The PDK used here is ASAP7 with modified .lib files: the timing, capacitance and power values were changed, while the .lef, .gds and wire RC files are unchanged. All results below are for the modified .lib, and differ from what the original PDK gives.

## config.mk

```make
export PLATFORM = asap7
export DESIGN_NAME = motor_cycle_seq
export DESIGN_NICKNAME = d
export VERILOG_FILES = /design/src/rtl/motor_seq_pkg.sv /design/src/rtl/motor_cycle_seq_phase_timer.sv /design/src/rtl/motor_cycle_seq.sv
export SDC_FILE = /design/constraint.sdc
export NUM_CORES = 1
export LEC_CHECK = 0
export BUFFER_PORTS_ARGS = -buffer_cell BUFx2_ASAP7_75t_R
export CORE_UTILIZATION = 50
export CORNER = WC
export CTS_CLUSTER_SIZE = 8
export DETAILED_ROUTE_END_ITERATION = 12
export PLACE_DENSITY_LB_ADDON = 0.08
export SYNTH_ARGS = -nofsm -noshare
export SYNTH_HDL_FRONTEND = slang
export SYNTH_SLANG_ARGS = --single-unit
export TNS_END_PERCENT = 10
export WC_NLDM_LIB_FILES = /design/modified/asap7sc7p5t_AO_RVT_SS_nldm_211120.lib /design/modified/asap7sc7p5t_INVBUF_RVT_SS_nldm_220122.lib /design/modified/asap7sc7p5t_OA_RVT_SS_nldm_211120.lib /design/modified/asap7sc7p5t_SIMPLE_RVT_SS_nldm_211120.lib /design/modified/asap7sc7p5t_SEQ_RVT_SS_nldm_220123.lib
```

## constraint.sdc

```tcl
# times in ps, capacitances in fF
create_clock -name clk1h -period 2000 [get_ports clk1h]
set_input_delay 100 -clock clk1h [delete_from_list [all_inputs] [get_ports clk1h]]
set_output_delay 100 -clock clk1h [all_outputs]
set_load 2 [all_outputs]
```

## src/rtl/motor_seq_pkg.sv

```systemverilog
// Shared encodings and direction-pattern helper
// for the motor cycle sequencer.
package motor_seq_pkg;

    typedef enum logic [2:0] {
        ST_IDLE   = 3'd0,
        ST_FWD    = 3'd1,
        ST_STOP_A = 3'd2,
        ST_REV    = 3'd3,
        ST_STOP_B = 3'd4,
        ST_DONE   = 3'd5
    } state_t;

    localparam logic [63:0] DIR_DEFAULT = 64'd0;

    // Direction pattern for a state; caller truncates to its LED width.
    function automatic logic [63:0] dir_pattern(state_t s, int w);
        logic [63:0] lo;
        logic [63:0] all;
        lo  = (64'd1 << (w / 2)) - 64'd1;
        all = (64'd1 << w) - 64'd1;
        unique case (s)
            ST_FWD:  return lo;
            ST_REV:  return all ^ lo;
            ST_DONE: return all;
            default: return DIR_DEFAULT;
        endcase
    endfunction

endpackage

```

## src/rtl/motor_cycle_seq_phase_timer.sv

```systemverilog
// Loadable down-counter holding the time left in a phase.
// A zero load is promoted to one so every phase lasts at least a period.
module phase_timer #(
    parameter int T_W = 6
) (
    input  logic           clk1h,
    input  logic           rst,
    input  logic           clr,
    input  logic           load,
    input  logic           dec,
    input  logic [T_W-1:0] load_val,
    output logic [T_W-1:0] remain,
    output logic           expire
);

    // Clear, load (clamped), or count down; never below one.
    always_ff @(posedge clk1h or negedge rst) begin
        if (!rst) begin
            remain <= '0;
        end else if (clr) begin
            remain <= '0;
        end else if (load) begin
            remain <= (load_val == '0) ? T_W'(1) : load_val;
        end else if (dec && remain > T_W'(1)) begin
            remain <= remain - T_W'(1);
        end
    end

    assign expire = (remain == T_W'(1));

endmodule

```

## src/rtl/motor_cycle_seq.sv

```systemverilog
// Forward/stop/reverse/stop motor cycle with run-time phase lengths,
// pause, optional cycle limit and status outputs.
module motor_cycle_seq
    import motor_seq_pkg::*;
#(
    parameter int T_W   = 6,
    parameter int CNT_W = 8,
    parameter int LED_W = 6
) (
    input  logic             clk1h,
    input  logic             rst,
    input  logic             en,
    input  logic             pause,
    input  logic [T_W-1:0]   t_fwd,
    input  logic [T_W-1:0]   t_stop,
    input  logic [T_W-1:0]   t_rev,
    input  logic [CNT_W-1:0] max_cycles,
    output logic [LED_W-1:0] dir,
    output logic [2:0]       state,
    output logic [T_W-1:0]   remain,
    output logic [CNT_W-1:0] cycle_cnt,
    output logic             done,
    output logic             phase_tick
);

    state_t           cur;
    state_t           nxt;
    logic             t_clr;
    logic             t_load;
    logic             t_dec;
    logic [T_W-1:0]   t_val;
    logic             expire;
    logic             cnt_clr;
    logic             cnt_inc;
    logic             tick_n;
    logic [CNT_W-1:0] cnt_sat;

    phase_timer #(.T_W(T_W)) u_timer (
        .clk1h    (clk1h),
        .rst      (rst),
        .clr      (t_clr),
        .load     (t_load),
        .dec      (t_dec),
        .load_val (t_val),
        .remain   (remain),
        .expire   (expire)
    );

    assign cnt_sat = (cycle_cnt == '1) ? cycle_cnt
                                       : cycle_cnt + CNT_W'(1);

    // Next state, timer control and counter control.
    always_comb begin
        nxt     = cur;
        t_clr   = 1'b0;
        t_load  = 1'b0;
        t_dec   = 1'b0;
        t_val   = t_fwd;
        cnt_clr = 1'b0;
        cnt_inc = 1'b0;
        tick_n  = 1'b0;
        unique case (cur)
            ST_IDLE: begin
                if (en) begin
                    nxt     = ST_FWD;
                    t_load  = 1'b1;
                    cnt_clr = 1'b1;
                    tick_n  = 1'b1;
                end
            end
            ST_FWD, ST_STOP_A, ST_REV, ST_STOP_B: begin
                if (!en) begin
                    nxt   = ST_IDLE;
                    t_clr = 1'b1;
                end else if (pause) begin
                    nxt = cur;
                end else if (expire) begin
                    tick_n = 1'b1;
                    t_load = 1'b1;
                    unique case (cur)
                        ST_FWD: begin
                            nxt   = ST_STOP_A;
                            t_val = t_stop;
                        end
                        ST_STOP_A: begin
                            nxt   = ST_REV;
                            t_val = t_rev;
                        end
                        ST_REV: begin
                            nxt   = ST_STOP_B;
                            t_val = t_stop;
                        end
                        default: begin
                            cnt_inc = 1'b1;
                            if (max_cycles != '0 &&
                                cnt_sat == max_cycles) begin
                                nxt    = ST_DONE;
                                t_load = 1'b0;
                                t_clr  = 1'b1;
                            end else begin
                                nxt = ST_FWD;
                            end
                        end
                    endcase
                end else begin
                    t_dec = 1'b1;
                end
            end
            ST_DONE: begin
                if (!en) nxt = ST_IDLE;
            end
            default: begin
                nxt   = ST_IDLE;
                t_clr = 1'b1;
            end
        endcase
    end

    // State, direction, status and cycle counter registers.
    always_ff @(posedge clk1h or negedge rst) begin
        if (!rst) begin
            cur        <= ST_IDLE;
            dir        <= '0;
            done       <= 1'b0;
            phase_tick <= 1'b0;
            cycle_cnt  <= '0;
        end else begin
            cur        <= nxt;
            dir        <= LED_W'(dir_pattern(nxt, LED_W));
            done       <= (nxt == ST_DONE);
            phase_tick <= tick_n;
            if (cnt_clr)      cycle_cnt <= '0;
            else if (cnt_inc) cycle_cnt <= cnt_sat;
        end
    end

    assign state = cur;

endmodule

```

## asap7_excerpts/config.mk

```make
# From asap7/config.mk (excerpt)
# A value set with ?= is a default, which the design's own settings replace.
export DONT_USE_CELLS          = *x1p*_ASAP7* *xp*_ASAP7*
export DONT_USE_CELLS          += SDF* ICG*
export MIN_ROUTING_LAYER       ?= M2
export MIN_CLK_ROUTING_LAYER   ?= M4
export MAX_ROUTING_LAYER       ?= M7
```

## asap7_excerpts/tech.lef

```lef
# From asap7/lef/asap7_tech_1x_201209.lef (excerpt)
LAYER M1
  TYPE ROUTING ;
  DIRECTION VERTICAL ;
  PITCH 0.036 ;
  WIDTH 0.018 ;
END M1
LAYER M2
  TYPE ROUTING ;
  DIRECTION HORIZONTAL ;
  WIDTH 0.018 ;
  PITCH 0.045 0.036 ;
END M2
LAYER M3
  TYPE ROUTING ;
  DIRECTION VERTICAL ;
  PITCH 0.036 ;
  WIDTH 0.018 ;
END M3
LAYER M4
  TYPE ROUTING ;
  DIRECTION HORIZONTAL ;
  PITCH 0.048 ;
  WIDTH 0.024 ;
END M4
LAYER M5
  TYPE ROUTING ;
  DIRECTION VERTICAL ;
  PITCH 0.048 ;
  WIDTH 0.024 ;
END M5
LAYER M6
  TYPE ROUTING ;
  DIRECTION HORIZONTAL ;
  PITCH 0.064 ;
  WIDTH 0.032 ;
END M6
LAYER M7
  TYPE ROUTING ;
  DIRECTION VERTICAL ;
  PITCH 0.064 ;
  WIDTH 0.032 ;
  TYPE ROUTING ;
  DIRECTION VERTICAL ;
END M7
# From asap7/lef/asap7sc7p5t_28_R_1x_220121a.lef (excerpt)
SITE asap7sc7p5t
  CLASS CORE ;
  SIZE 0.054 BY 0.270 ;
END asap7sc7p5t
```

## asap7_excerpts/setRC.tcl

```tcl
# From asap7/setRC.tcl (excerpt)
# kohm/um and fF/um, for estimates until the routed wires are extracted.
set_layer_rc -layer M2 -resistance 4.62311E-02 -capacitance 1.84542E-01
set_layer_rc -layer M3 -resistance 3.63251E-02 -capacitance 1.53955E-01
set_layer_rc -layer M4 -resistance 2.03083E-02 -capacitance 1.89434E-01
set_layer_rc -layer M5 -resistance 1.93005E-02 -capacitance 1.71593E-01
set_layer_rc -layer M6 -resistance 1.18619E-02 -capacitance 1.76146E-01
set_layer_rc -layer M7 -resistance 1.25311E-02 -capacitance 1.47030E-01
set_wire_rc -signal -resistance 3.23151E-02 -capacitance 1.73323E-01
set_wire_rc -clock -resistance 5.13971E-02 -capacitance 1.44549E-01
```

## asap7_excerpts/modified/cells.lib

```liberty
/* modified .lib (not the original values) */
/* Excerpt of the modified library that the flow read. It holds, for a selection of cell families,
   the type with the most total area after synthesis. Some cells of the worst setup path after
   layout are included. Some of that path's arcs have their delay table, with only the index points
   near the path's slews and loads. Where several tables fit an arc's edges, the slowest sets its
   delay; tables that set no delay on this path are left out. Further tables are examples, with
   their first few index points only. Units and nominal conditions, the same in each file, are given
   once. Other cells, attributes and tables are omitted. */
/* /design/modified/asap7sc7p5t_AO_RVT_SS_nldm_211120.lib (modified) */
library (asap7sc7p5t_AO_RVT_SS_nldm_211120) {
  delay_model : table_lookup;
  capacitive_load_unit (1,ff);
  leakage_power_unit : "1pW";
  time_unit : "1ps";
  voltage_unit : "1V";
  nom_voltage : 0.63;
  lu_table_template (delay_template_7x7_x1) {
    variable_1 : input_net_transition;
    variable_2 : total_output_net_capacitance;
  }
  cell (AO21x1_ASAP7_75t_R) {
    area : 0.08748;
    leakage_power () {
      value : 2201.89;
    }
    pin (Y) {
      direction : output;
      function : "(A1 * A2) + (B)";
      max_capacitance : 46.08;
    }
    pin (A1) {
      direction : input;
      capacitance : 0.576247;
      rise_capacitance : 0.576247;
      fall_capacitance : 0.567907;
    }
    pin (A2) {
      direction : input;
      capacitance : 0.591642;
      rise_capacitance : 0.591376;
      fall_capacitance : 0.591642;
    }
    pin (B) {
      direction : input;
      capacitance : 0.592638;
      rise_capacitance : 0.588382;
      fall_capacitance : 0.592638;
    }
  }
  cell (AO21x2_ASAP7_75t_R) {
    area : 0.10206;
    pin (Y) {
      direction : output;
      function : "(A1 * A2) + (B)";
      max_capacitance : 92.16;
      timing () {
        related_pin : "A2";
        timing_sense : positive_unate;
        timing_type : combinational;
        cell_fall (delay_template_7x7_x1) {
          index_1 ("40, 80");
          index_2 ("1.44, 2.88, 5.76, 11.52");
          values ( \
            "72.2618, 80.5299, 93.7326, 117.459", \
            "88.4342, 97.0635, 111.092, 135.015" \
          );
        }
      }
    }
    pin (A1) {
      direction : input;
      capacitance : 0.576747;
      rise_capacitance : 0.576747;
      fall_capacitance : 0.568987;
    }
    pin (A2) {
      direction : input;
      capacitance : 0.593248;
      rise_capacitance : 0.593248;
      fall_capacitance : 0.593132;
    }
    pin (B) {
      direction : input;
      capacitance : 0.593923;
      rise_capacitance : 0.589718;
      fall_capacitance : 0.593923;
    }
  }
  cell (AO22x2_ASAP7_75t_R) {
    area : 0.1458;
    pin (Y) {
      direction : output;
      function : "(A1 * A2) + (B1 * B2)";
      max_capacitance : 92.16;
      timing () {
        related_pin : "A2";
        timing_sense : positive_unate;
        timing_type : combinational;
        when : "(A1 * !B1 * !B2)";
        cell_rise (delay_template_7x7_x1) {
          index_1 ("20, 40, 80, 160");
          index_2 ("1.44, 2.88");
          values ( \
            "57.4385, 66.5721", \
            "68.2215, 77.3384", \
            "85.3849, 94.6635", \
            "109.103, 118.72" \
          );
        }
      }
    }
    pin (A1) {
      direction : input;
      capacitance : 0.527334;
      rise_capacitance : 0.527334;
      fall_capacitance : 0.525627;
    }
    pin (A2) {
      direction : input;
      capacitance : 0.578803;
      rise_capacitance : 0.574774;
      fall_capacitance : 0.578803;
    }
    pin (B1) {
      direction : input;
      capacitance : 0.564835;
      rise_capacitance : 0.564835;
      fall_capacitance : 0.557757;
    }
    pin (B2) {
      direction : input;
      capacitance : 0.608732;
      rise_capacitance : 0.608732;
      fall_capacitance : 0.60842;
    }
  }
}
/* /design/modified/asap7sc7p5t_INVBUF_RVT_SS_nldm_220122.lib (modified) */
library (asap7sc7p5t_INVBUF_RVT_SS_nldm_211120) {
  lu_table_template (delay_template_7x7_x1) {
    variable_1 : input_net_transition;
    variable_2 : total_output_net_capacitance;
  }
  cell (BUFx2_ASAP7_75t_R) {
    area : 0.0729;
    leakage_power () {
      value : 3375.76;
    }
    pin (Y) {
      direction : output;
      function : "A";
      max_capacitance : 92.16;
      timing () {
        related_pin : "A";
        timing_sense : positive_unate;
        timing_type : combinational;
        cell_rise (delay_template_7x7_x1) {
          index_1 ("5, 10");
          index_2 ("1.44, 2.88");
          values ( \
            "38.8073, 47.2306", \
            "41.8237, 50.2847" \
          );
        }
      }
    }
    pin (A) {
      direction : input;
      capacitance : 0.562215;
      rise_capacitance : 0.562215;
      fall_capacitance : 0.562076;
    }
  }
  cell (INVx1_ASAP7_75t_R) {
    area : 0.04374;
    leakage_power () {
      value : 926.377;
    }
    pin (Y) {
      direction : output;
      function : "!A";
      max_capacitance : 46.08;
      timing () {
        related_pin : "A";
        timing_sense : negative_unate;
        timing_type : combinational;
        cell_rise (delay_template_7x7_x1) {
          index_1 ("5, 10");
          index_2 ("0.72, 1.44, 2.88");
          values ( \
            "10.6316, 15.6469, 25.5502", \
            "12.5249, 17.5749, 27.4895" \
          );
        }
      }
    }
    pin (A) {
      direction : input;
      capacitance : 0.463013;
      rise_capacitance : 0.463013;
      fall_capacitance : 0.46249;
    }
  }
}
/* /design/modified/asap7sc7p5t_OA_RVT_SS_nldm_211120.lib (modified) */
library (asap7sc7p5t_OA_RVT_SS_nldm_211120) {
  lu_table_template (delay_template_7x7_x1) {
    variable_1 : input_net_transition;
    variable_2 : total_output_net_capacitance;
  }
  power_lut_template (power_template_7x7_x1) {
    variable_1 : input_transition_time;
    variable_2 : total_output_net_capacitance;
  }
  cell (OA21x2_ASAP7_75t_R) {
    area : 0.10206;
    leakage_power () {
      value : 3344.21;
    }
    pin (Y) {
      direction : output;
      function : "(A1 * B) + (A2 * B)";
      max_capacitance : 92.16;
      timing () {
        related_pin : "A1";
        timing_sense : positive_unate;
        timing_type : combinational;
        cell_rise (delay_template_7x7_x1) {
          index_1 ("5, 10, 20");
          index_2 ("1.44, 2.88, 5.76");
          values ( \
            "28.0835, 33.4795, 42.8977", \
            "29.5074, 34.9109, 44.3322", \
            "32.7181, 38.0958, 47.5242" \
          );
        }
      }
      internal_power () {
        related_pin : "B";
        when : "(!A1 * A2)";
        rise_power (power_template_7x7_x1) {
          index_1 ("5, 10");
          index_2 ("1.44, 2.88");
          values ( \
            "0.156926, 0.163819", \
            "0.15473, 0.161381" \
          );
        }
      }
    }
    pin (A1) {
      direction : input;
      capacitance : 0.487355;
      rise_capacitance : 0.482914;
      fall_capacitance : 0.487355;
    }
    pin (A2) {
      direction : input;
      capacitance : 0.515778;
      rise_capacitance : 0.515778;
      fall_capacitance : 0.515038;
    }
    pin (B) {
      direction : input;
      capacitance : 0.505028;
      rise_capacitance : 0.505028;
      fall_capacitance : 0.49927;
    }
  }
}
/* /design/modified/asap7sc7p5t_SIMPLE_RVT_SS_nldm_211120.lib (modified) */
library (asap7sc7p5t_SIMPLE_RVT_SS_nldm_211120) {
  lu_table_template (delay_template_7x7_x1) {
    variable_1 : input_net_transition;
    variable_2 : total_output_net_capacitance;
  }
  power_lut_template (power_template_7x7_x1) {
    variable_1 : input_transition_time;
    variable_2 : total_output_net_capacitance;
  }
  cell (AND3x1_ASAP7_75t_R) {
    area : 0.08748;
    leakage_power () {
      value : 2382.32;
    }
    pin (Y) {
      direction : output;
      function : "(A * B * C)";
      max_capacitance : 46.08;
      internal_power () {
        related_pin : "C";
        rise_power (power_template_7x7_x1) {
          index_1 ("5, 10, 20");
          index_2 ("0.72, 1.44");
          values ( \
            "0.0823864, 0.0854479", \
            "0.0804203, 0.0834138", \
            "0.0776815, 0.0804854" \
          );
        }
      }
    }
    pin (A) {
      direction : input;
      capacitance : 0.427961;
      rise_capacitance : 0.426696;
      fall_capacitance : 0.427961;
    }
    pin (B) {
      direction : input;
      capacitance : 0.398684;
      rise_capacitance : 0.398684;
      fall_capacitance : 0.391548;
    }
    pin (C) {
      direction : input;
      capacitance : 0.398068;
      rise_capacitance : 0.398068;
      fall_capacitance : 0.389552;
    }
  }
  cell (AND5x1_ASAP7_75t_R) {
    area : 0.11664;
    pin (Y) {
      direction : output;
      function : "(A * B * C * D * E)";
      max_capacitance : 368.64;
      timing () {
        related_pin : "E";
        timing_sense : positive_unate;
        timing_type : combinational;
        cell_fall (delay_template_7x7_x1) {
          index_1 ("40, 80, 160");
          index_2 ("5.76, 11.52, 23.04");
          values ( \
            "90.3018, 125.945, 196.518", \
            "106.376, 142.185, 212.688", \
            "130.103, 165.904, 236.492" \
          );
        }
      }
    }
    pin (A) {
      direction : input;
      capacitance : 0.375199;
      rise_capacitance : 0.373836;
      fall_capacitance : 0.375199;
    }
    pin (B) {
      direction : input;
      capacitance : 0.337807;
      rise_capacitance : 0.337807;
      fall_capacitance : 0.330429;
    }
    pin (C) {
      direction : input;
      capacitance : 0.336774;
      rise_capacitance : 0.336774;
      fall_capacitance : 0.32808;
    }
    pin (D) {
      direction : input;
      capacitance : 0.33655;
      rise_capacitance : 0.33655;
      fall_capacitance : 0.328339;
    }
    pin (E) {
      direction : input;
      capacitance : 0.366205;
      rise_capacitance : 0.366205;
      fall_capacitance : 0.356205;
    }
  }
  cell (NAND2x1_ASAP7_75t_R) {
    area : 0.08748;
    leakage_power () {
      value : 1407.46;
    }
    pin (Y) {
      direction : output;
      function : "(!A) + (!B)";
      max_capacitance : 46.08;
      timing () {
        related_pin : "A";
        timing_sense : negative_unate;
        timing_type : combinational;
        cell_rise (delay_template_7x7_x1) {
          index_1 ("5, 10, 20");
          index_2 ("0.72, 1.44");
          values ( \
            "19.927, 26.2456", \
            "22.1158, 28.4886", \
            "26.8253, 33.1595" \
          );
        }
      }
    }
    pin (A) {
      direction : input;
      capacitance : 0.934148;
      rise_capacitance : 0.934148;
      fall_capacitance : 0.901344;
    }
    pin (B) {
      direction : input;
      capacitance : 0.933688;
      rise_capacitance : 0.933596;
      fall_capacitance : 0.933688;
    }
  }
  cell (NOR2x1_ASAP7_75t_R) {
    area : 0.08748;
    leakage_power () {
      value : 2218.15;
    }
    pin (Y) {
      direction : output;
      function : "(!A * !B)";
      max_capacitance : 46.08;
    }
    pin (A) {
      direction : input;
      capacitance : 0.714556;
      rise_capacitance : 0.69395;
      fall_capacitance : 0.714556;
    }
    pin (B) {
      direction : input;
      capacitance : 0.726297;
      rise_capacitance : 0.726297;
      fall_capacitance : 0.724988;
    }
  }
  cell (NOR2x2_ASAP7_75t_R) {
    area : 0.1458;
    pin (Y) {
      direction : output;
      function : "(!A * !B)";
      max_capacitance : 92.16;
      timing () {
        related_pin : "A";
        timing_sense : negative_unate;
        timing_type : combinational;
        cell_rise (delay_template_7x7_x1) {
          index_1 ("20, 40, 80");
          index_2 ("1.44, 2.88");
          values ( \
            "28.3789, 35.7666", \
            "34.2108, 42.9379", \
            "41.274, 52.3728" \
          );
        }
      }
    }
    pin (A) {
      direction : input;
      capacitance : 1.3757;
      rise_capacitance : 1.33649;
      fall_capacitance : 1.3757;
    }
    pin (B) {
      direction : input;
      capacitance : 1.46469;
      rise_capacitance : 1.46469;
      fall_capacitance : 1.46277;
    }
  }
  cell (OR3x1_ASAP7_75t_R) {
    area : 0.08748;
    leakage_power () {
      value : 2788.04;
    }
    pin (Y) {
      direction : output;
      function : "(A) + (B) + (C)";
      max_capacitance : 46.08;
    }
    pin (A) {
      direction : input;
      capacitance : 0.527212;
      rise_capacitance : 0.527212;
      fall_capacitance : 0.526501;
    }
    pin (B) {
      direction : input;
      capacitance : 0.490467;
      rise_capacitance : 0.484137;
      fall_capacitance : 0.490467;
    }
    pin (C) {
      direction : input;
      capacitance : 0.490967;
      rise_capacitance : 0.48239;
      fall_capacitance : 0.490967;
    }
  }
  cell (OR4x1_ASAP7_75t_R) {
    area : 0.10206;
    pin (Y) {
      direction : output;
      function : "(A) + (B) + (C) + (D)";
      max_capacitance : 46.08;
      timing () {
        related_pin : "A";
        timing_sense : positive_unate;
        timing_type : combinational;
        cell_fall (delay_template_7x7_x1) {
          index_1 ("80, 160");
          index_2 ("2.88, 5.76");
          values ( \
            "127.617, 153.1", \
            "149.773, 176.138" \
          );
        }
      }
      timing () {
        related_pin : "B";
        timing_sense : positive_unate;
        timing_type : combinational;
        cell_fall (delay_template_7x7_x1) {
          index_1 ("20, 40");
          index_2 ("0.72, 1.44");
          values ( \
            "85.4941, 95.1069", \
            "91.5744, 101.169" \
          );
        }
      }
    }
    pin (A) {
      direction : input;
      capacitance : 0.531828;
      rise_capacitance : 0.531828;
      fall_capacitance : 0.529123;
    }
    pin (B) {
      direction : input;
      capacitance : 0.489485;
      rise_capacitance : 0.483342;
      fall_capacitance : 0.489485;
    }
    pin (C) {
      direction : input;
      capacitance : 0.485619;
      rise_capacitance : 0.478029;
      fall_capacitance : 0.485619;
    }
    pin (D) {
      direction : input;
      capacitance : 0.503948;
      rise_capacitance : 0.494679;
      fall_capacitance : 0.503948;
    }
  }
  cell (TIEHIx1_ASAP7_75t_R) {
    area : 0.04374;
    leakage_power () {
      value : 2.18933;
    }
    pin (H) {
      direction : output;
      function : "1";
    }
  }
  cell (XNOR2x2_ASAP7_75t_R) {
    area : 0.16038;
    leakage_power () {
      value : 5346.33;
    }
    pin (Y) {
      direction : output;
      function : "(A * B) + (!A * !B)";
      max_capacitance : 92.16;
      timing () {
        related_pin : "A";
        timing_sense : positive_unate;
        timing_type : combinational;
        when : "B";
        cell_rise (delay_template_7x7_x1) {
          index_1 ("5, 10, 20");
          index_2 ("1.44, 2.88, 5.76");
          values ( \
            "35.7707, 42.3723, 53.7785", \
            "37.2553, 43.8591, 55.2665", \
            "40.1811, 46.7728, 58.1838" \
          );
        }
      }
    }
    pin (A) {
      direction : input;
      capacitance : 0.902191;
      rise_capacitance : 0.901377;
      fall_capacitance : 0.902191;
    }
    pin (B) {
      direction : input;
      capacitance : 0.858791;
      rise_capacitance : 0.858791;
      fall_capacitance : 0.773648;
    }
  }
}
/* /design/modified/asap7sc7p5t_SEQ_RVT_SS_nldm_220123.lib (modified) */
library (asap7sc7p5t_SEQ_RVT_SS_nldm_220123) {
  lu_table_template (delay_template_7x7) {
    variable_1 : input_net_transition;
    variable_2 : total_output_net_capacitance;
  }
  power_lut_template (passive_power_template_7x1) {
    variable_1 : input_transition_time;
  }
  cell (DFFASRHQNx1_ASAP7_75t_R) {
    area : 0.37908;
    leakage_power () {
      value : 6727.38;
    }
    pin (QN) {
      direction : output;
      function : "IQN";
      max_capacitance : 46.08;
      timing () {
        related_pin : "CLK";
        timing_sense : non_unate;
        timing_type : rising_edge;
        cell_fall (delay_template_7x7) {
          index_1 ("40, 80");
          index_2 ("1.44, 2.88, 5.76, 11.52");
          values ( \
            "138.902, 158.232, 186.154, 230.649", \
            "153.933, 173.264, 201.215, 245.717" \
          );
        }
      }
    }
    pin (CLK) {
      direction : input;
      capacitance : 0.329826;
      rise_capacitance : 0.329826;
      fall_capacitance : 0.329381;
      internal_power () {
        when : "(!D * !RESETN * !SETN * !QN)";
        rise_power (passive_power_template_7x1) {
          index_1 ("5, 10, 20");
          values ( \
            "0.241986, 0.240193, 0.237355" \
          );
        }
      }
    }
    pin (D) {
      direction : input;
      capacitance : 0.401136;
      rise_capacitance : 0.401136;
      fall_capacitance : 0.396487;
    }
    pin (RESETN) {
      direction : input;
      capacitance : 0.535059;
      rise_capacitance : 0.535059;
      fall_capacitance : 0.53281;
    }
    pin (SETN) {
      direction : input;
      capacitance : 0.780072;
      rise_capacitance : 0.780072;
      fall_capacitance : 0.779684;
    }
    ff (IQN,IQNN) {
      clear : "!SETN";
      clocked_on : "CLK";
      next_state : "!D";
      preset : "!RESETN";
    }
  }
}
```

(results with the modified .lib)
Word level (Yosys, flattened, before mapping)
Index checks and enable logic that the tools add are counted.
{ "totals": {"regBits": 25, "latch_bits": 0, "ramBits": 0, "mem_bits_ro": 0, "output_inout_bits": 25, "word_cells": 79, "memories": 0} }
{ "op_classes": {"add_sub_neg": 2, "multipliers": 0, "div": 0, "order_cmp": 1, "eq_ne": 11, "n_shift": 0, "muxes": 48, "n_bitwise": 0, "reduce_logical": 11} }
{ "op_table": {"columns": ["cell", "count"], "rows": [
  ["two-way mux 6 bit", 8],
  ["two-way mux 1 bit", 24],
  ["two-way mux 8 bit", 3],
  ["two-way mux 3 bit", 6],
  ["case mux 3 bit (3 select lines)", 2],
  ["case mux 6 bit (3 select lines)", 1],
  ["case mux 6 bit (2 select lines)", 1],
  ["equality test 3 x 2 -> 1 bit (second input constant)", 3],
  ["equality test 3 bit (second input constant)", 3],
  ["adder 8 x 1 -> 8 bit (second input constant)", 1],
  ["equality test 8 bit", 1],
  ["equality test 8 bit (second input constant)", 1],
  ["nonzero test 8 bit", 1],
  ["equality test 3 x 1 -> 1 bit (second input constant)", 2],
  ["equality test 6 x 1 -> 1 bit (second input constant)", 1],
  ["> comparator 6 x 1 -> 1 bit (second input constant)", 1],
  ["zero test 6 bit", 1],
  ["case mux 1 bit (2 select lines)", 3],
  ["subtractor 6 x 1 -> 6 bit (second input constant)", 1],
  ["OR reduction 2 bit", 2],
  ["OR reduction 4 bit", 1],
  ["zero test 3 bit", 1],
  ["nonzero test 3 bit", 1],
  ["OR reduction 3 bit", 1],
  ["other kinds (2)", 3]
]} }

Longest topological paths before layout
{ "depth": {"word_depth": 12, "mapped_depth": 11, "ltp_nobuf": 8} }

By module
A second synthesis with hierarchy kept.
{ "hier_totals": {"hier_cells": 234, "area_unflattened_um2": 27.687} }
{ "modules_own_cells": {"columns": ["module", "instances", "cells_per_inst", "area_each_um2", "seq_area_each_um2"], "rows": [
  ["motor_cycle_seq", 1, 183, 21.141, 5.686],
  ["phase_timer", 1, 51, 6.546, 2.274]
]} }

Least setup slack after synthesis
No wires, ideal clock.
{ "synth_path": {"kind": "reg2reg", "from": "reg cycle_cnt[4]", "to": "reg u_timer.remain[0]", "setup_time_ps": 49.7, "t_arrival_ps": 844.4, "t_required_ps": 1950.3, "path_slack_ps": 1105.8, "path_stages_with_launch": 9, "path_buffers": 0, "cell_sequence": "DFFASRHQNx1 -> OR4x1 -> AND5x1 -> AO21x1 -> OR4x1 -> OR5x1 -> AO21x2 -> NOR2x2 -> AO22x2"} }
{ "synth_between": {"elab_chain_len": 12, "elab_cells_between_ends": 20, "classes_between": "add/sub: 1; eq/ne: 2; mux: 15; reduce/logical: 2"} }
{ "synth_lines": {"columns": ["item", "line_no", "source"], "rows": [
  ["from (decl)", "motor_cycle_seq.sv:21", "output logic [CNT_W-1:0] cycle_cnt,"],
  ["from (signal assigned)", "motor_cycle_seq.sv:133", "else if (cnt_inc) cycle_cnt <= cnt_sat;"],
  ["adder 8 x 1 -> 8 bit / equality test 8 bit (equally long branches)", "motor_cycle_seq.sv:50, motor_cycle_seq.sv:49", null],
  ["two-way mux 8 bit *", "motor_cycle_seq.sv:49", "assign cnt_sat = (cycle_cnt == '1) ? cycle_cnt"],
  ["equality test 8 bit *", "motor_cycle_seq.sv:96", "cnt_sat == max_cycles) begin"],
  ["logical AND 1 bit *", "motor_cycle_seq.sv:95", "if (max_cycles != '0 &&"],
  ["two-way mux 1 bit", "motor_cycle_seq.sv:95", null],
  ["two-way mux 1 bit", "motor_cycle_seq.sv:80", "unique case (cur)"],
  ["two-way mux 1 bit", "motor_cycle_seq.sv:77", "end else if (expire) begin"],
  ["two-way mux 1 bit", "motor_cycle_seq.sv:75", "end else if (pause) begin"],
  ["two-way mux 1 bit", "motor_cycle_seq.sv:72", "if (!en) begin"],
  ["case mux 1 bit (2 select lines)", "motor_cycle_seq.sv:62", "unique case (cur)"],
  ["two-way mux 6 bit", "motor_cycle_seq_phase_timer.sv:22", "end else if (load) begin"],
  ["two-way mux 6 bit", "motor_cycle_seq_phase_timer.sv:20", "end else if (clr) begin"],
  ["to (signal assigned)", "motor_cycle_seq_phase_timer.sv:23", "remain <= (load_val == '0) ? T_W'(1) : load_val;"],
  ["to (signal assigned)", "motor_cycle_seq_phase_timer.sv:25", "remain <= remain - T_W'(1);"],
  ["to (decl)", "motor_cycle_seq_phase_timer.sv:12", "output logic [T_W-1:0] remain,"]
]} }
Mark *: on every way between the ends. The rest lies on a longest branch, timed or not.
A chain may end at the register's enable or synchronous reset.

Worst setup path after layout
{ "layout_path": {"from": "reg cycle_cnt[4]", "to": "reg u_timer.remain[5]"} }
Same word-level chain as after synthesis.

Cells and area after synthesis, for the excerpt's cell types
{ "synth_cells_by_type": {"columns": ["cell", "count", "area_um2"], "rows": [
  ["DFFASRHQNx1", 21, 7.961],
  ["AND3x1", 18, 1.575],
  ["OA21x2", 15, 1.531],
  ["AO21x1", 16, 1.400],
  ["INVx1", 30, 1.312],
  ["NOR2x1", 11, 0.962],
  ["XNOR2x2", 6, 0.962],
  ["BUFx2", 12, 0.875],
  ["NAND2x1", 10, 0.875],
  ["OR3x1", 10, 0.875],
  ["OR4x1", 8, 0.816],
  ["AO22x2", 3, 0.437],
  ["AND5x1", 2, 0.233],
  ["NOR2x2", 1, 0.146],
  ["AO21x2", 1, 0.102],
  ["TIEHIx1", 1, 0.044],
  ["types not in the excerpt (19)", 66, 7.523],
  ["all cells", 231, 27.629]
]} }

Cell delays on the worst setup path of the routed design
Loads are pin plus wire capacitance. Wire resistance can move a delay away from a plain table lookup.
{ "layout_launch": {"kind": "reg2reg", "launch_clk_at_ps": 110.5} }
{ "layout_path_arcs": {"columns": ["cell", "arc", "edge_in_out", "wire_delay_in_ps", "input_slew_ps", "fanout", "load_fF", "cell_delay_ps"], "rows": [
  ["DFFASRHQNx1", "CLK->QN", "rise->fall", 0.0, 75.2, 9, 5.38, 195.5],
  ["OR4x1", "A->Y", "fall->fall", 0.6, 117.1, 6, 4.28, 150.2],
  ["AND5x1", "E->Y", "fall->fall", 0.5, 94.2, 1, 0.65, 78.8],
  ["AO21x1", "B->Y", "fall->fall", 0.0, 19.5, 2, 1.07, 58.2],
  ["OR4x1", "B->Y", "fall->fall", 0.1, 32.1, 1, 0.51, 86.3],
  ["OR5x1", "E->Y", "fall->fall", 0.0, 29.9, 4, 2.87, 141.9],
  ["AO21x2", "A2->Y", "fall->fall", 0.2, 75.1, 7, 5.19, 105.8],
  ["NOR2x2", "A->Y", "fall->rise", 0.4, 60.6, 3, 2.06, 42.1],
  ["AO22x2", "A2->Y", "rise->rise", 0.2, 46.1, 1, 0.52, 65.0]
]} }
{ "layout_path_end": {"t_arrival_ps": 1036.3, "t_required_ps": 2087.7, "path_slack_ps": 1051.4} }

(results with the modified .lib)
==> metrics.cfg <==
[sta]
unrepaired_setup_endpoints_after_global_routing=false
clock-skew-final_ps=8.505
max_freq_ghz=1.054
worst_hold_slack_ps=28.05
fin_tns_setup_ps=0
final.min_clock_period_ps=948.6
report.final.hold_viol_count=0
final-setup-viol-count=0
tcrit_tclk_final=0.4743
worst-slew-pin-transition_ps=197.0
drv_slew=0
slew_headroom=0.3845

[synthesis]
synth_xor_xnor_area_share=0.04116
synthDominantAreaCellType=DFFASRHQNx1_ASAP7_75t_R
synth_cell_type_count=35
synth-main-ff-cell=DFFASRHQNx1_ASAP7_75t_R
synth_compound_area_frac=0.2665
post_synth_and_or_nand_nor_area_fraction=0.3150
ys_async_sr_fraction=1.000
synth_adder_area_share=0
synth_warnings=1
synthesis.area_um2=27.63
synth.top_cells.by_area=DFFASRHQNx1_ASAP7_75t_R (29%), AND3x1_ASAP7_75t_R (5.7%), OA21x2_ASAP7_75t_R (5.5%), AND2x2_ASAP7_75t_R (5.1%), AO21x1_ASAP7_75t_R (5.1%)
synth_comb_area_leader=simple AND/OR/NAND/NOR gates
synthDominantCellAreaShare=0.2881
syn_inst_count=231
ys_ff_latch=21
syn_avg_cell_area_um2=0.1196
synth.yosys.seq_area_share=0.2881

[clocking]
tritoncts_clock_tree=built
insertion_delay_ps=111
clock_sinks=21
clock-root-buffer=BUFx2_ASAP7_75t_R
post_cts_setup_buffer_count=0
htree_num_levels=1
cts-root-to-sink-buffers=2
cts_buffers=3
cts.reportedPaths.clkPinSlew_ps=75

[final_layout]
layout-drive-gt1-share=0.3784
final_area_um2=33.24
nets=327
fillers=345
final_common_cell=BUFx2_ASAP7_75t_R
diodes=0
regArea_um2=7.961
mostFrequentLayoutCells=BUFx2_ASAP7_75t_R (58), INVx1_ASAP7_75t_R (31), DFFASRHQNx1_ASAP7_75t_R (21), TIEHIx1_ASAP7_75t_R (21), AND3x1_ASAP7_75t_R (18)
multiInputGateArea_um2=17.20
area_growth_syn_to_layout_pct=20.32

[placed_design]
routabilityCongestion=0.5331
dp.final_hpwl_um=482.7
placement.cell_area_um2=32.91
number_of_input_and_output_port_buffers_inserted=54

[routing]
antenna_violating_nets_post_route=0
drc=0
routed_len_inst_um=1.691
detailedRoute.firstPassIterationCount=4
routed.top_layer=M5
route.vias.total=2372
drtIter0Drc=49
route.m4.wl_um=54
final_routed_wirelength_um=592
drt-vias-per-instance=6.777
m3_wirelength_um=289
wl_m2_um=218

[critical_path]
worstSetupStartpointType=flip-flop
worstPathArrival_ps=1036
setup.worst_path.class=flip-flop to flip-flop
path_max_fanout=9
cp_data_required_time_ps=2088
crit_path_end_kind=flip-flop

[floorplan]
io-pin-count=55
floorplan.die_area_um2=88.98
core_area_um2=53.93
starting_density_of_the_core=0.5123
dieWidth_um=9.433
die_height_um=9.433
std_cell_rows=27

[global_route]
vias_in_the_first_global_route=2229
grt_first_pass_wirelength_um=967
grt_max_degree=22
grtUsageTotal=0.08369
gr-total-overflow=0

[power_and_ir_drop]
post_layout_power_mw=0.03607
power_leakage_nw=574.7
worst_ir_drop_vdd_mv=0.3977
pwr_dens_nw_per_um2=1085

[status]
run_status=finished clean

[worst_hold_path]
min-delay-path-class=input port to flip-flop

[job]
drv_cap=0

-- cells by family after synthesis --
group / after synthesis
simple gates: 93
compound gates: 65
buf+inv: 44
flops: 21
xor+xnor: 7
other cells: 1
-- stage by stage --
step,setup slack (ps),utilization,cells
final,1051,0.6164,350
after global placement,1069,0.6102,345
after floorplan,1106,-,251
after CTS,1054,0.6164,350
after detailed placement,1061,0.6102,345
after global routing,1027,0.6164,350
-- report_power, final --
part / switching (mW) / leakage [nW] / total, mW / internal (mW)
clock network: 0.00252 / 5.53 / 0.00385 / 0.00132
registers: 0.00167 / 69.6 / 0.0118 / 0.0101
logic: 0.00942 / 500 / 0.0204 / 0.0105
-- cell type report --
class                           count  share of cell area
Clock buffer                        3            0.006579
Tie cell                           21             0.02763
Inverter                           30             0.03947
Clock inverter                      1            0.001316
Tap cell                           54             0.04737
Multi-Input combinational cell    165              0.5175
Sequential cell                    21              0.2395
Timing Repair Buffer               55              0.1206
-- registers in the layout, summed over array words and instances, names as in the netlist --
name,cells
done,1
cycle_cnt,8
state,3
u_timer.remain,6
dir,2
phase_tick,1
-- worst paths after layout --
check,from,to,slack (ps),depth (start not counted)
hold reg to reg,cycle_cnt[3],cycle_cnt[3],159,1
min in group asynchronous,rst,cycle_cnt[6],34,2
setup / recovery,cycle_cnt[4],u_timer.remain[5],1051,8
hold / removal,en,state[2],28,2
max in group asynchronous,rst,state[1],1912,2
setup reg to reg,cycle_cnt[4],u_timer.remain[5],1051,8
-- synthesized netlist by cell type (2+ instances only) --
library cell and count:
NOR2x1_ASAP7_75t_R 11, OR2x2_ASAP7_75t_R 9, OR3x1_ASAP7_75t_R 10, AND2x2_ASAP7_75t_R 16, OR5x1_ASAP7_75t_R 3, AO22x2_ASAP7_75t_R 3
AO32x1_ASAP7_75t_R 6, OAI22x1_ASAP7_75t_R 2, AO221x1_ASAP7_75t_R 5, AND5x1_ASAP7_75t_R 2, INVx1_ASAP7_75t_R 30, BUFx2_ASAP7_75t_R 12
OA211x2_ASAP7_75t_R 3, XNOR2x2_ASAP7_75t_R 6, AND3x1_ASAP7_75t_R 18, AND4x1_ASAP7_75t_R 2, AOI21x1_ASAP7_75t_R 5, OAI21x1_ASAP7_75t_R 5
AO21x1_ASAP7_75t_R 16, NAND3x1_ASAP7_75t_R 2, OA21x2_ASAP7_75t_R 15, NAND2x1_ASAP7_75t_R 10, OR4x1_ASAP7_75t_R 8, DFFASRHQNx1_ASAP7_75t_R 21
-- metal layers --
metal	global-route usage	up-vias
M4	0.02590	36
M2	0.1861	1270
M5	0.02852	0
M1	-	921
M7	0	-
M3	0.1662	145
M6	0	0
-- worst max-delay path, cell delays in order (launching register included) --
cell and delay, ps:
DFFASRHQNx1_ASAP7_75t_R 195, OR4x1_ASAP7_75t_R 150, AND5x1_ASAP7_75t_R 79, AO21x1_ASAP7_75t_R 58, OR4x1_ASAP7_75t_R 86, OR5x1_ASAP7_75t_R 142
AO21x2_ASAP7_75t_R 106, NOR2x2_ASAP7_75t_R 42, AO22x2_ASAP7_75t_R 65
-- what timing repair did --
item / 4_1_cts / 5_1_grt
setup endpoints to repair: 0 / 0
hold buffers: 1 / 0
hold endpoints to repair: 10 / 0
gates resized for setup: 0 / 0
(Power assumes the default switching activity.)
